**config.mk**
```make
export PLATFORM = ihp-sg13g2
export DESIGN_NAME = pulse_sync_ctrl
export DESIGN_NICKNAME = d
export VERILOG_FILES = /design/src/rtl/pulse_sync_pkg.sv /design/src/rtl/pulse_sync_divider.sv /design/src/rtl/pulse_sync_ctrl.sv
export SDC_FILE = /design/constraint.sdc
export NUM_CORES = 1
export LEC_CHECK = 0
export BUFFER_PORTS_ARGS = -buffer_cell sg13g2_buf_4
export CORE_MARGIN = 20
export CORE_UTILIZATION = 61
export DETAILED_ROUTE_END_ITERATION = 10
export PLACE_DENSITY = 0.85
export SYNTH_ARGS = -nofsm -noshare
export SYNTH_HDL_FRONTEND = slang
export SYNTH_SLANG_ARGS = --single-unit
```
**constraint.sdc**
```tcl
create_clock -name clk_i -period 3.3 [get_ports clk_i]
set_clock_uncertainty 0.15 [all_clocks]
set_input_delay 0.66 -clock clk_i [delete_from_list [all_inputs] [get_ports clk_i]]
set_output_delay 0.66 -clock clk_i [all_outputs]
set_load 0.03 [all_outputs]
```
**src/rtl/pulse_sync_pkg.sv**
```systemverilog
// Shared types for the RFID Rx pulse-width synchroniser.
package pulse_sync_pkg;

  typedef enum logic [2:0] {
    ST_RESET  = 3'd0,
    ST_IDLE   = 3'd1,
    ST_DIVIDE = 3'd2,
    ST_CHECK  = 3'd3,
    ST_EMIT   = 3'd4
  } state_t;

  localparam int CORR_THR_DEF = 4;

endpackage

```
**src/rtl/pulse_sync_divider.sv**
```systemverilog
// Sequential restoring divider: one quotient bit per cycle, GAP_W cycles per divide.
// done_o marks the final iteration; quot_o/rem_o are valid from the next cycle.
module pulse_sync_divider #(
  parameter int GAP_W = 16,
  parameter int PW_W  = 9
) (
  input  logic             clk_i,
  input  logic             rst_n_i,
  input  logic             start_i,
  input  logic [GAP_W-1:0] dividend_i,
  input  logic [PW_W-1:0]  divisor_i,
  output logic             busy_o,
  output logic             done_o,
  output logic [GAP_W-1:0] quot_o,
  output logic [PW_W-1:0]  rem_o
);
  localparam int CW = $clog2(GAP_W);
  localparam logic [CW-1:0] LAST = CW'(GAP_W - 1);

  logic [GAP_W-1:0] quot_reg;
  logic [PW_W-1:0]  rem_reg;
  logic [PW_W-1:0]  div_reg;
  logic [CW-1:0]    cnt_reg;
  logic             busy_reg;
  logic [PW_W:0]    rem_sh;
  logic [PW_W-1:0]  rem_sub;
  logic             take;

  // Remainder always stays below the divisor, so PW_W bits hold it after each step.
  always_comb begin
    rem_sh  = {rem_reg, quot_reg[GAP_W-1]};
    take    = rem_sh >= {1'b0, div_reg};
    rem_sub = rem_sh[PW_W-1:0] - div_reg;
  end

  always_ff @(posedge clk_i or negedge rst_n_i) begin
    if (!rst_n_i) begin
      quot_reg <= '0;
      rem_reg  <= '0;
      div_reg  <= '0;
      cnt_reg  <= '0;
      busy_reg <= 1'b0;
    end else if (start_i) begin
      quot_reg <= dividend_i;
      rem_reg  <= '0;
      div_reg  <= divisor_i;
      cnt_reg  <= '0;
      busy_reg <= 1'b1;
    end else if (busy_reg) begin
      quot_reg <= {quot_reg[GAP_W-2:0], take};
      rem_reg  <= take ? rem_sub : rem_sh[PW_W-1:0];
      cnt_reg  <= cnt_reg + CW'(1);
      if (cnt_reg == LAST) busy_reg <= 1'b0;
    end
  end

  assign busy_o = busy_reg;
  assign done_o = busy_reg && (cnt_reg == LAST);
  assign quot_o = quot_reg;
  assign rem_o  = rem_reg;

endmodule

```
**src/rtl/pulse_sync_ctrl.sv**
```systemverilog
// Edge-gap classifier, lock/drift tracker and half-bit symbol FIFO for the RFID Rx path.
module pulse_sync_ctrl
  import pulse_sync_pkg::*;
#(
  parameter int GAP_W      = 16,
  parameter int PW_W       = 9,
  parameter int LOCK_W     = 3,
  parameter int N_MAX      = 8,
  parameter int FIFO_DEPTH = 16,
  parameter int CORR_THR   = CORR_THR_DEF
) (
  input  logic              clk_i,
  input  logic              rst_n_i,
  input  logic [PW_W-1:0]   set_rate_i,
  input  logic [LOCK_W-1:0] set_lock_num_i,
  input  logic              set_lock_double_i,
  input  logic              sync_clr_i,
  input  logic              rise_valid_i,
  input  logic              fall_valid_i,
  input  logic [GAP_W-1:0]  gap_point_i,
  output logic              pulse_sync_o,
  output logic [PW_W-1:0]   pulse_width_o,
  output logic              err_lost_sync_o,
  output logic              err_overrun_o,
  output logic              err_overflow_o,
  output logic              sym_valid_o,
  output logic              sym_data_o,
  input  logic              sym_ready_i
);
  localparam int EW = $clog2(N_MAX + 1);
  localparam int AW = $clog2(FIFO_DEPTH);
  localparam int NW = PW_W + 1;

  state_t state_reg, state_next;
  logic [PW_W-1:0]   pw_reg;
  logic [NW-1:0]     pw_min_reg, pw_max_reg;
  logic              lock_reg, first_reg, lost_once_reg, cur_edge_reg, last_edge_reg, zero_div_reg;
  logic [LOCK_W-1:0] lock_cnt_reg;
  logic [GAP_W-1:0]  carry_reg, gap_reg, gap_sum_reg;
  logic [EW-1:0]     emit_cnt_reg;
  logic              err_lost_reg, err_overrun_reg, err_overflow_reg;
  logic [AW:0]       wr_ptr_reg, rd_ptr_reg;
  logic [FIFO_DEPTH-1:0] mem_bits;

  logic             strobe, div_start, div_busy, div_done;
  logic [GAP_W-1:0] div_q, gap_sat, pw_ext, gap_diff;
  logic [PW_W-1:0]  div_r;
  logic [GAP_W:0]   gap_sum;
  logic [NW-1:0]    half, upper, r_ext, n, rate_ext;
  logic             round_up, gap_valid, lock_qual, gap_above, corr_big, pw_up_ok, pw_dn_ok;
  logic             fifo_full, fifo_empty, push, pop, push_ok;

  assign strobe    = rise_valid_i | fall_valid_i;
  assign gap_sum   = {1'b0, gap_point_i} + {1'b0, carry_reg};
  assign gap_sat   = gap_sum[GAP_W] ? '1 : gap_sum[GAP_W-1:0];
  assign div_start = (state_reg == ST_IDLE) && strobe && (pw_reg != '0) && !sync_clr_i;
  assign rate_ext  = {1'b0, set_rate_i};

  pulse_sync_divider #(.GAP_W(GAP_W), .PW_W(PW_W)) u_div (
    .clk_i      (clk_i),
    .rst_n_i    (rst_n_i),
    .start_i    (div_start),
    .dividend_i (gap_sat),
    .divisor_i  (pw_reg),
    .busy_o     (div_busy),
    .done_o     (div_done),
    .quot_o     (div_q),
    .rem_o      (div_r)
  );

  // A remainder in the dead band around half a period is ambiguous and rejected.
  always_comb begin
    half      = {1'b0, pw_reg >> 1};
    upper     = {1'b0, pw_reg} - half;
    r_ext     = {1'b0, div_r};
    round_up  = r_ext > upper;
    n         = div_q[NW-1:0] + {{PW_W{1'b0}}, round_up};
    gap_valid = !zero_div_reg && (div_q <= GAP_W'(N_MAX)) && (n != '0) && (n <= NW'(N_MAX))
                && ((r_ext < half) || round_up)
                && !((n == NW'(1)) && (cur_edge_reg == last_edge_reg));
    lock_qual = gap_valid && (n == (set_lock_double_i ? NW'(2) : NW'(1)));
    pw_ext    = GAP_W'(pw_reg);
    gap_above = gap_sum_reg > pw_ext;
    gap_diff  = gap_above ? (gap_sum_reg - pw_ext) : (pw_ext - gap_sum_reg);
    corr_big  = gap_diff > GAP_W'(CORR_THR);
    pw_up_ok  = ({1'b0, pw_reg} < pw_max_reg) && (pw_reg != {PW_W{1'b1}});
    pw_dn_ok  = {1'b0, pw_reg} > pw_min_reg;
  end

  always_ff @(posedge clk_i or negedge rst_n_i) begin
    if (!rst_n_i) state_reg <= ST_RESET;
    else          state_reg <= state_next;
  end

  always_comb begin
    state_next = state_reg;
    case (state_reg)
      ST_RESET:  state_next = ST_IDLE;
      ST_IDLE:   if (strobe) state_next = (pw_reg == '0) ? ST_CHECK : ST_DIVIDE;
      ST_DIVIDE: if (div_done || !div_busy) state_next = ST_CHECK;
      ST_CHECK:  state_next = (lock_reg && gap_valid) ? ST_EMIT : ST_IDLE;
      ST_EMIT:   if (emit_cnt_reg <= EW'(1)) state_next = ST_IDLE;
      default:   state_next = ST_RESET;
    endcase
    if (sync_clr_i) state_next = ST_RESET;
  end

  always_ff @(posedge clk_i or negedge rst_n_i) begin
    if (!rst_n_i) begin
      pw_reg <= '0;  pw_min_reg <= '0;  pw_max_reg <= '0;
      lock_reg <= 1'b0;  first_reg <= 1'b0;  lost_once_reg <= 1'b0;
      cur_edge_reg <= 1'b0;  last_edge_reg <= 1'b0;  zero_div_reg <= 1'b0;
      lock_cnt_reg <= '0;  carry_reg <= '0;  gap_reg <= '0;  gap_sum_reg <= '0;
      emit_cnt_reg <= '0;  err_lost_reg <= 1'b0;  err_overrun_reg <= 1'b0;
    end else if (sync_clr_i) begin
      lock_reg        <= 1'b0;
      err_lost_reg    <= 1'b0;
      err_overrun_reg <= 1'b0;
    end else begin
      if (strobe && (state_reg != ST_IDLE)) err_overrun_reg <= 1'b1;
      case (state_reg)
        ST_RESET: begin
          pw_reg <= set_rate_i;
          pw_min_reg <= rate_ext - (rate_ext >> 2);
          pw_max_reg <= rate_ext + (rate_ext >> 2);
          lock_reg <= 1'b0;  lock_cnt_reg <= '0;  carry_reg <= '0;
          lost_once_reg <= 1'b0;  first_reg <= 1'b1;  last_edge_reg <= 1'b0;
        end
        ST_IDLE: if (strobe) begin
          gap_reg      <= gap_point_i;
          gap_sum_reg  <= gap_sat;
          cur_edge_reg <= rise_valid_i;
          zero_div_reg <= (pw_reg == '0);
        end
        ST_CHECK: begin
          emit_cnt_reg <= n[EW-1:0];
          if (gap_valid || first_reg) begin
            carry_reg <= '0;  last_edge_reg <= cur_edge_reg;
            lost_once_reg <= 1'b0;  first_reg <= 1'b0;
          end else begin
            carry_reg <= gap_reg;
            if (lock_reg && lost_once_reg) begin
              err_lost_reg <= 1'b1;  lock_reg <= 1'b0;
              lock_cnt_reg <= '0;  pw_reg <= set_rate_i;
            end else if (lock_reg) begin
              lost_once_reg <= 1'b1;
            end
          end
          if (!lock_reg) begin
            if (!first_reg) begin
              if (!lock_qual)                          lock_cnt_reg <= '0;
              else if (lock_cnt_reg < set_lock_num_i)  lock_cnt_reg <= lock_cnt_reg + LOCK_W'(1);
              else                                     lock_reg <= 1'b1;
            end
          end else if (gap_valid && (n == NW'(1)) && corr_big) begin
            if (gap_above && pw_up_ok)       pw_reg <= pw_reg + PW_W'(1);
            else if (!gap_above && pw_dn_ok) pw_reg <= pw_reg - PW_W'(1);
          end
        end
        ST_EMIT: emit_cnt_reg <= emit_cnt_reg - EW'(1);
        default: ;
      endcase
    end
  end

  // Extra pointer bit separates full from empty; a pop frees room for a same-cycle push.
  assign fifo_empty = (wr_ptr_reg == rd_ptr_reg);
  assign fifo_full  = (wr_ptr_reg[AW] != rd_ptr_reg[AW]) && (wr_ptr_reg[AW-1:0] == rd_ptr_reg[AW-1:0]);
  assign pop        = !fifo_empty && sym_ready_i;
  assign push       = (state_reg == ST_EMIT) && !sync_clr_i;
  assign push_ok    = push && (!fifo_full || pop);

  always_ff @(posedge clk_i or negedge rst_n_i) begin
    if (!rst_n_i) begin
      wr_ptr_reg <= '0;  rd_ptr_reg <= '0;  err_overflow_reg <= 1'b0;
    end else if (sync_clr_i) begin
      wr_ptr_reg <= '0;  rd_ptr_reg <= '0;  err_overflow_reg <= 1'b0;
    end else begin
      if (push_ok)         wr_ptr_reg <= wr_ptr_reg + (AW+1)'(1);
      if (pop)             rd_ptr_reg <= rd_ptr_reg + (AW+1)'(1);
      if (push && !push_ok) err_overflow_reg <= 1'b1;
    end
  end

  for (genvar gi = 0; gi < FIFO_DEPTH; gi++) begin : g_mem
    logic cell_reg;
    always_ff @(posedge clk_i) begin
      if (push_ok && (wr_ptr_reg[AW-1:0] == AW'(gi))) cell_reg <= ~cur_edge_reg;
    end
    assign mem_bits[gi] = cell_reg;
  end

  assign pulse_sync_o    = lock_reg;
  assign pulse_width_o   = pw_reg;
  assign err_lost_sync_o = err_lost_reg;
  assign err_overrun_o   = err_overrun_reg;
  assign err_overflow_o  = err_overflow_reg;
  assign sym_valid_o     = !fifo_empty;
  assign sym_data_o      = !fifo_empty && mem_bits[rd_ptr_reg[AW-1:0]];

endmodule

```
# [After elaboration in Yosys (flattened, before gate mapping)]
# Index checks and enable logic that the tools add are counted.
[word_totals] regBits=161 inputBits=35 output_inout_bits=15 wordCells=249
[classes] add_sub_neg=15 n_lt_le_gt_ge=12 eq_ne=35 mux=67 n_bitwise=3 n_reduce_logical=76
[ops] operator="9-bit 2-to-1 mux" n=9
[ops] operator="16-bit 2-to-1 mux" n=5
[ops] operator="1-bit logical AND" n=41
[ops] operator="4-bit == test (second input constant)" n=9
[ops] operator="3-bit 2-to-1 mux" n=11
[ops] operator="16-bit one-hot mux with 2 select lines" n=1
[ops] operator="1-bit 2-to-1 mux" n=25
[ops] operator="9-bit by 10-bit > comparator with 1-bit output" n=2
[ops] operator="5-bit 2-to-1 mux" n=4
[ops] operator="9-bit one-hot mux with 2 select lines" n=1
[ops] operator="2-bit nonzero test" n=9
[ops] operator="16-bit by 16-bit adder with 17-bit output" n=1
[ops] operator="4-bit by 3-bit == test with 1-bit output (second input constant)" n=4
[ops] operator="16-bit by 3-bit > comparator with 1-bit output (second input constant)" n=1
[ops] operator="16-bit by 9-bit > comparator with 1-bit output" n=1
[ops] operator="16-bit by 4-bit less-or-equal comparator with 1-bit output (second input constant)" n=1
[ops] operator="16-bit by 9-bit subtractor with 16-bit output" n=1
[ops] operator="9-bit by 16-bit subtractor with 16-bit output" n=1
[ops] operator="3-bit inequality test (second input constant)" n=5
[ops] operator="3-bit one-hot mux with 5 select lines" n=1
[ops] operator="3-bit AND reduction" n=4
[ops] operator="10-bit by 1-bit adder with 10-bit output" n=1
[ops] operator="5-bit by 1-bit adder with 5-bit output (second input constant)" n=2
[ops] operator="9-bit by 7-bit adder with 10-bit output" n=1
[ops] operator="47 further kinds" n=67

# [Depth between registers and ports, before layout]
[logic_depth] word_depth=16 mapped_depth=17 mapped_depth_nobuf=13

# [Modules after synthesis]
# Synthesis repeated with hierarchy kept, for this count alone.
[hier_totals] cells_unflattened=1502 hier_area_um2=20865.9
[modules_own_cells] mod="pulse_sync_ctrl" instances=1 cells_per_inst=1222 area_each_um2=16692.8 seq_area_each_um2=5878.7
[modules_own_cells] mod="pulse_sync_divider" instances=1 cells_per_inst=280 area_each_um2=4173.1 seq_area_each_um2=1910.6

# [Least setup slack after synthesis]
# Ideal clock, no wire load.
[synth_path] path_kind="in2reg" start="input gap_point_i[0]" end="register u_div.quot_reg[10], in the netlist u_div.quot_o[10]" arrival_time_ns=2.333 t_required_ns=3.019 slack_ns=0.686 stages=14 n_path_buf=1 cell_sequence="a22oi_1 > o21ai_1 > a21o_1 > a22oi_1 > nor3_1 > nor3_2 > a21oi_1 > o21ai_1 > a21oi_1 > a221oi_1 > a221oi_1 > nor3_2 > buf_2 > a22oi_1"
[synth_via] elab_chain_cells=3
[synth_rtl] item="from (decl)" line="pulse_sync_ctrl.sv:20" text="input logic [GAP_W-1:0] gap_point_i,"
[synth_rtl] item="16-bit by 16-bit adder with 17-bit output" line="pulse_sync_ctrl.sv:54" text="assign gap_sum = {1'b0, gap_point_i} + {1'b0, carry_reg};"
[synth_rtl] item="16-bit 2-to-1 mux" line="pulse_sync_ctrl.sv:55" text="assign gap_sat = gap_sum[GAP_W] ? '1 : gap_sum[GAP_W-1:0];"
[synth_rtl] item="16-bit 2-to-1 mux" line="pulse_sync_divider.sv:43" text="end else if (start_i) begin"
[synth_rtl] item="to (signal assigned)" line="pulse_sync_divider.sv:44" text="quot_reg <= dividend_i;"
[synth_rtl] item="to (signal assigned)" line="pulse_sync_divider.sv:50" text="quot_reg <= {quot_reg[GAP_W-2:0], take};"
[synth_rtl] item="to (decl)" line="pulse_sync_divider.sv:20" text="logic [GAP_W-1:0] quot_reg;"
# No other way between the ends.
# A chain may end at the register's enable or synchronous reset.

# [Final worst setup path]
[layout_path] start="register pw_reg[2], in the netlist pulse_width_o[2]" end="register pw_reg[7], in the netlist pulse_width_o[7]"
[layout_via] elab_chain_cells=15
[layout_rtl] item="from (decl)" line="pulse_sync_ctrl.sv:35" text="logic [PW_W-1:0] pw_reg;"
[layout_rtl] item="from (signal assigned)" line="pulse_sync_ctrl.sv:123" text="pw_reg <= set_rate_i;"
[layout_rtl] item="from (signal assigned)" line="pulse_sync_ctrl.sv:156" text="if (gap_above && pw_up_ok) pw_reg <= pw_reg + PW_W'(1);"
[layout_rtl] item="from (signal assigned)" line="pulse_sync_ctrl.sv:157" text="else if (!gap_above && pw_dn_ok) pw_reg <= pw_reg - PW_W'(1);"
[layout_rtl] item="branches (longest 13 deep; another with 9-bit by 8-bit subtractor with 10-bit output)"
[layout_rtl] item="9-bit 2-to-1 mux *" line="pulse_sync_ctrl.sv:149" text="if (!lock_reg) begin"
[layout_rtl] item="9-bit one-hot mux with 2 select lines *" line="pulse_sync_ctrl.sv:121" text="case (state_reg)"
# Every way passes the cells marked *.

==> summary.txt <==
Final layout
  • Register Area: 0.007789 sq mm
  • Ant. Diodes: 0
  • NumNets Final: 1566
  • Area Growth Syn to Fin: 9.566%
  • Fill cells: 1547
  • Multi-input combinational cell area: 0.01081 sq mm
  • Design area: 0.02226 sq mm
  • Commonest cells after routing, fill and taps aside: o21ai_1, dfrbpq_1, nand2_1, nor2_1, buf_1
  • Share of cells above drive strength 1: 9.020%

Worst setup path
  • CP Max Fanout: 8
  • Crit end category: flip-flop
  • Crit start category: flip-flop
  • WP data required: 3.41 ns
  • Flop-to-flop setup slack: 0.17 ns
  • CP Class: flip-flop to flip-flop
  • CP Data Arrival Time: 3.23 ns

Clocking
  • Post-CTS Setup Bufs: 0
  • CTS tree: done
  • Root Driver: buf_8
  • Clk slew on worst S/H paths: 0.03 ns
  • H-tree depth: 5
  • Clock Latency Late Sink: 0.37 ns
  • CTS resizes: 0
  • Clk buf depth: 3
  • Sink Count: 159
  • Hold-fix buffers, CTS: 0
  • Num CTS Buffers: 49

Global routing
  • Largest net degree at the start of global routing: 17
  • Global-route wire length before repair: 65350 um
  • Initial antenna violation count: 0
  • Vias in the first global route: 10220
  • Gr usage total: 11.09%
  • Gr ovfl total: 0

Power and ir drop
  • Combinational power share: 28.2%
  • Switching share of total power: 28.84%
  • Maximum VDD drop: 12740 uV
  • Total power: 7.870 mW
  • Clock power frac: 26.5%
  • Reg power frac: 45.3%
  • Cell internal pwr: 5.599 mW
  • PwrDens: 353.6 mW/mm^2
  • Sw power: 2.270 mW
  • Leak pwr: 770.9 nW

Yosys
  • Mean post-synth cell area: 14.28 sq um
  • Synth area leader: dfrbpq_1
  • Yosys top cell area share: 38.35%
  • Yosys reg bits: 159
  • Synth warn: 1
  • Netlist cell types: 44
  • Synth area leaders: dfrbpq_1, o21ai_1, nand2_1
  • Syn Std Cell Area: 0.02031 sq mm
  • Post-synthesis sequential area ratio: 38.35%
  • Main flop type after synthesis: dfrbpq_1
  • Gate Count Post-Synth: 1423

Job
  • Max cap viols: 0

Die
  • Die X: 222.5 um
  • Die area: 0.04950 sq mm
  • Cell Rows: 47
  • Initial Util: 62.85%
  • Core box area: 0.03232 sq mm
  • Die Ht: 222.5 um
  • N_taps: 0
  • I/O pin count: 50

Placed design
  • Dpl cell area: 0.02075 sq mm
  • Dpl ws: 0.2321 ns
  • IO buf count: 49
  • GP Congestion: 0.5011
  • Post-DP HPWL: 30880 um

Detailed routing
  • WL final: 40760 um
  • Number of remaining DRC errors: 0
  • Vias per cell: 6.923
  • DRT Pass-1 Iters: 5
  • Vias post-DR: 10590
  • Drt wl/cell: 26.64 um
  • 1st-iter DRT viols: 820
  • ANT nets after route: 0

Timing
  • Final setup fails: 0
  • Hold Fails Final Rpt: 0
  • RSZ-0062 raised after global routing: false
  • Worst Slack Setup Final: 0.1749 ns
  • WHS: 0.1324 ns
  • Max-fanout violation count: 1
  • Setup TNS Final: 0 ns
  • Final worst path period share: 94.70%
  • Max Slew Vio Count: 0
  • Max_slew headroom: 82.31%
  • Worst-Margin Slew: 0.4436 ns
  • Fin crit period: 3.125 ns
  • Highest clock rate: 320.0 MHz

Run status
  • Violations in the final reports: max-fanout violations
  • Outcome: finished, violations left

Min path
  • Hold Path Class: flip-flop to flip-flop
[area by class of cell]
type / instances / share of cell area (%)
flip-flops and latches: 159 / 35.00
inverters: 95 / 2.356
clock inverters: 1 / 0.02446
tie cells: 16 / 0.5217
clock buffers: 49 / 6.758
multi-input cells: 1052 / 48.56
repair buffers: 158 / 6.782
[power groups by stage]
stage / clock network, mW / registers [mW] / logic (mW)
5_1_grt: 2.19 / 3.60 / 2.45
3_5_place_dp: 0 / 3.57 / 2.16
6_report: 2.09 / 3.56 / 2.22
4_1_cts: 2.09 / 3.56 / 2.18
2_1_floorplan: 0 / 3.42 / 1.85
3_3_place_gp: 0 / 3.55 / 2.09
[worst paths after layout]
kind	from	endpoint	cells after the start
worst max-delay path	pulse_width_o[2]$_DFFE_PN0P_	pulse_width_o[7]$_DFFE_PN0P_	15
worst min-delay path	g_mem[10].cell_reg$_DFFE_PP_	g_mem[10].cell_reg$_DFFE_PP_	2
worst max register to register	pulse_width_o[2]$_DFFE_PN0P_	pulse_width_o[7]$_DFFE_PN0P_	15
worst min register to register	g_mem[10].cell_reg$_DFFE_PP_	g_mem[10].cell_reg$_DFFE_PP_	2
max in group asynchronous	rst_n_i	carry_reg[12]$_DFFE_PN0P_	4
min in group asynchronous	rst_n_i	u_div.quot_o[2]$_DFFE_PN0P_	1
[worst max-delay path, stage by stage, from the launching register on]
cell      delay, ns
dfrbpq_1       0.24
buf_1          0.14
nand2b_2       0.15
o21ai_1        0.24
a21oi_1        0.13
o21ai_1        0.22
a22oi_1        0.16
nand2b_1       0.28
xnor2_1        0.16
mux2_2         0.16
nand4_1        0.17
nor4_2         0.30
nor3_2         0.14
buf_1          0.15
o21ai_1        0.13
a21o_1         0.09
[per-stage QoR]
stage,util [%],instances
after detailed placement,64.19,1480
after CTS,68.87,1530
after global placement,64.19,1480
after global routing,68.87,1530
after floorplan,-,1438
final,68.87,1530
[cell families (layout without fill, tap and decap cells)]
logic type / count (synthesis) / count (layout) / share of synthesized area [%]
AND/OR/NAND/NOR: 538 / 538 / 23.20
AO/OA/AOI/OAI: 377 / 377 / 19.03
buffers and inverters: 211 / 303 / 8.415
flip-flops: 159 / 159 / 38.35
XOR/XNOR: 101 / 101 / 7.218
multiplexers: 36 / 36 / 3.752
other: 1 / 16 / 0.03573
[cell usage after synthesis (all sizes together) (15+ instances only)]
cell type and n:
dfrbpq 159, o21ai 159, nand2 148, nor2 132, buf 116, inv 95, a22oi 82, a21oi 75
xnor2 69, nand2b 48, a221oi 34, nor3 34, nand3 33, xor2 32, mux2 31, nor2b 28
a21o 27, nor4 25, and2 24, or2 24, nand4 15
[layer usage]
layer / GRT usage (%) / vias to the layer above / routed length (um) / part of all wire (%)
Metal1: - / 5227 / - / -
Metal2: 27.63 / 4874 / 20390 / 50
Metal3: 17.31 / 487 / 17550 / 43
Metal4: 0.5915 / 4 / 2790 / 6.8
Metal5: 0 / - / 32 / 0.079
Note: power is estimated with default switching activity, not from simulation.
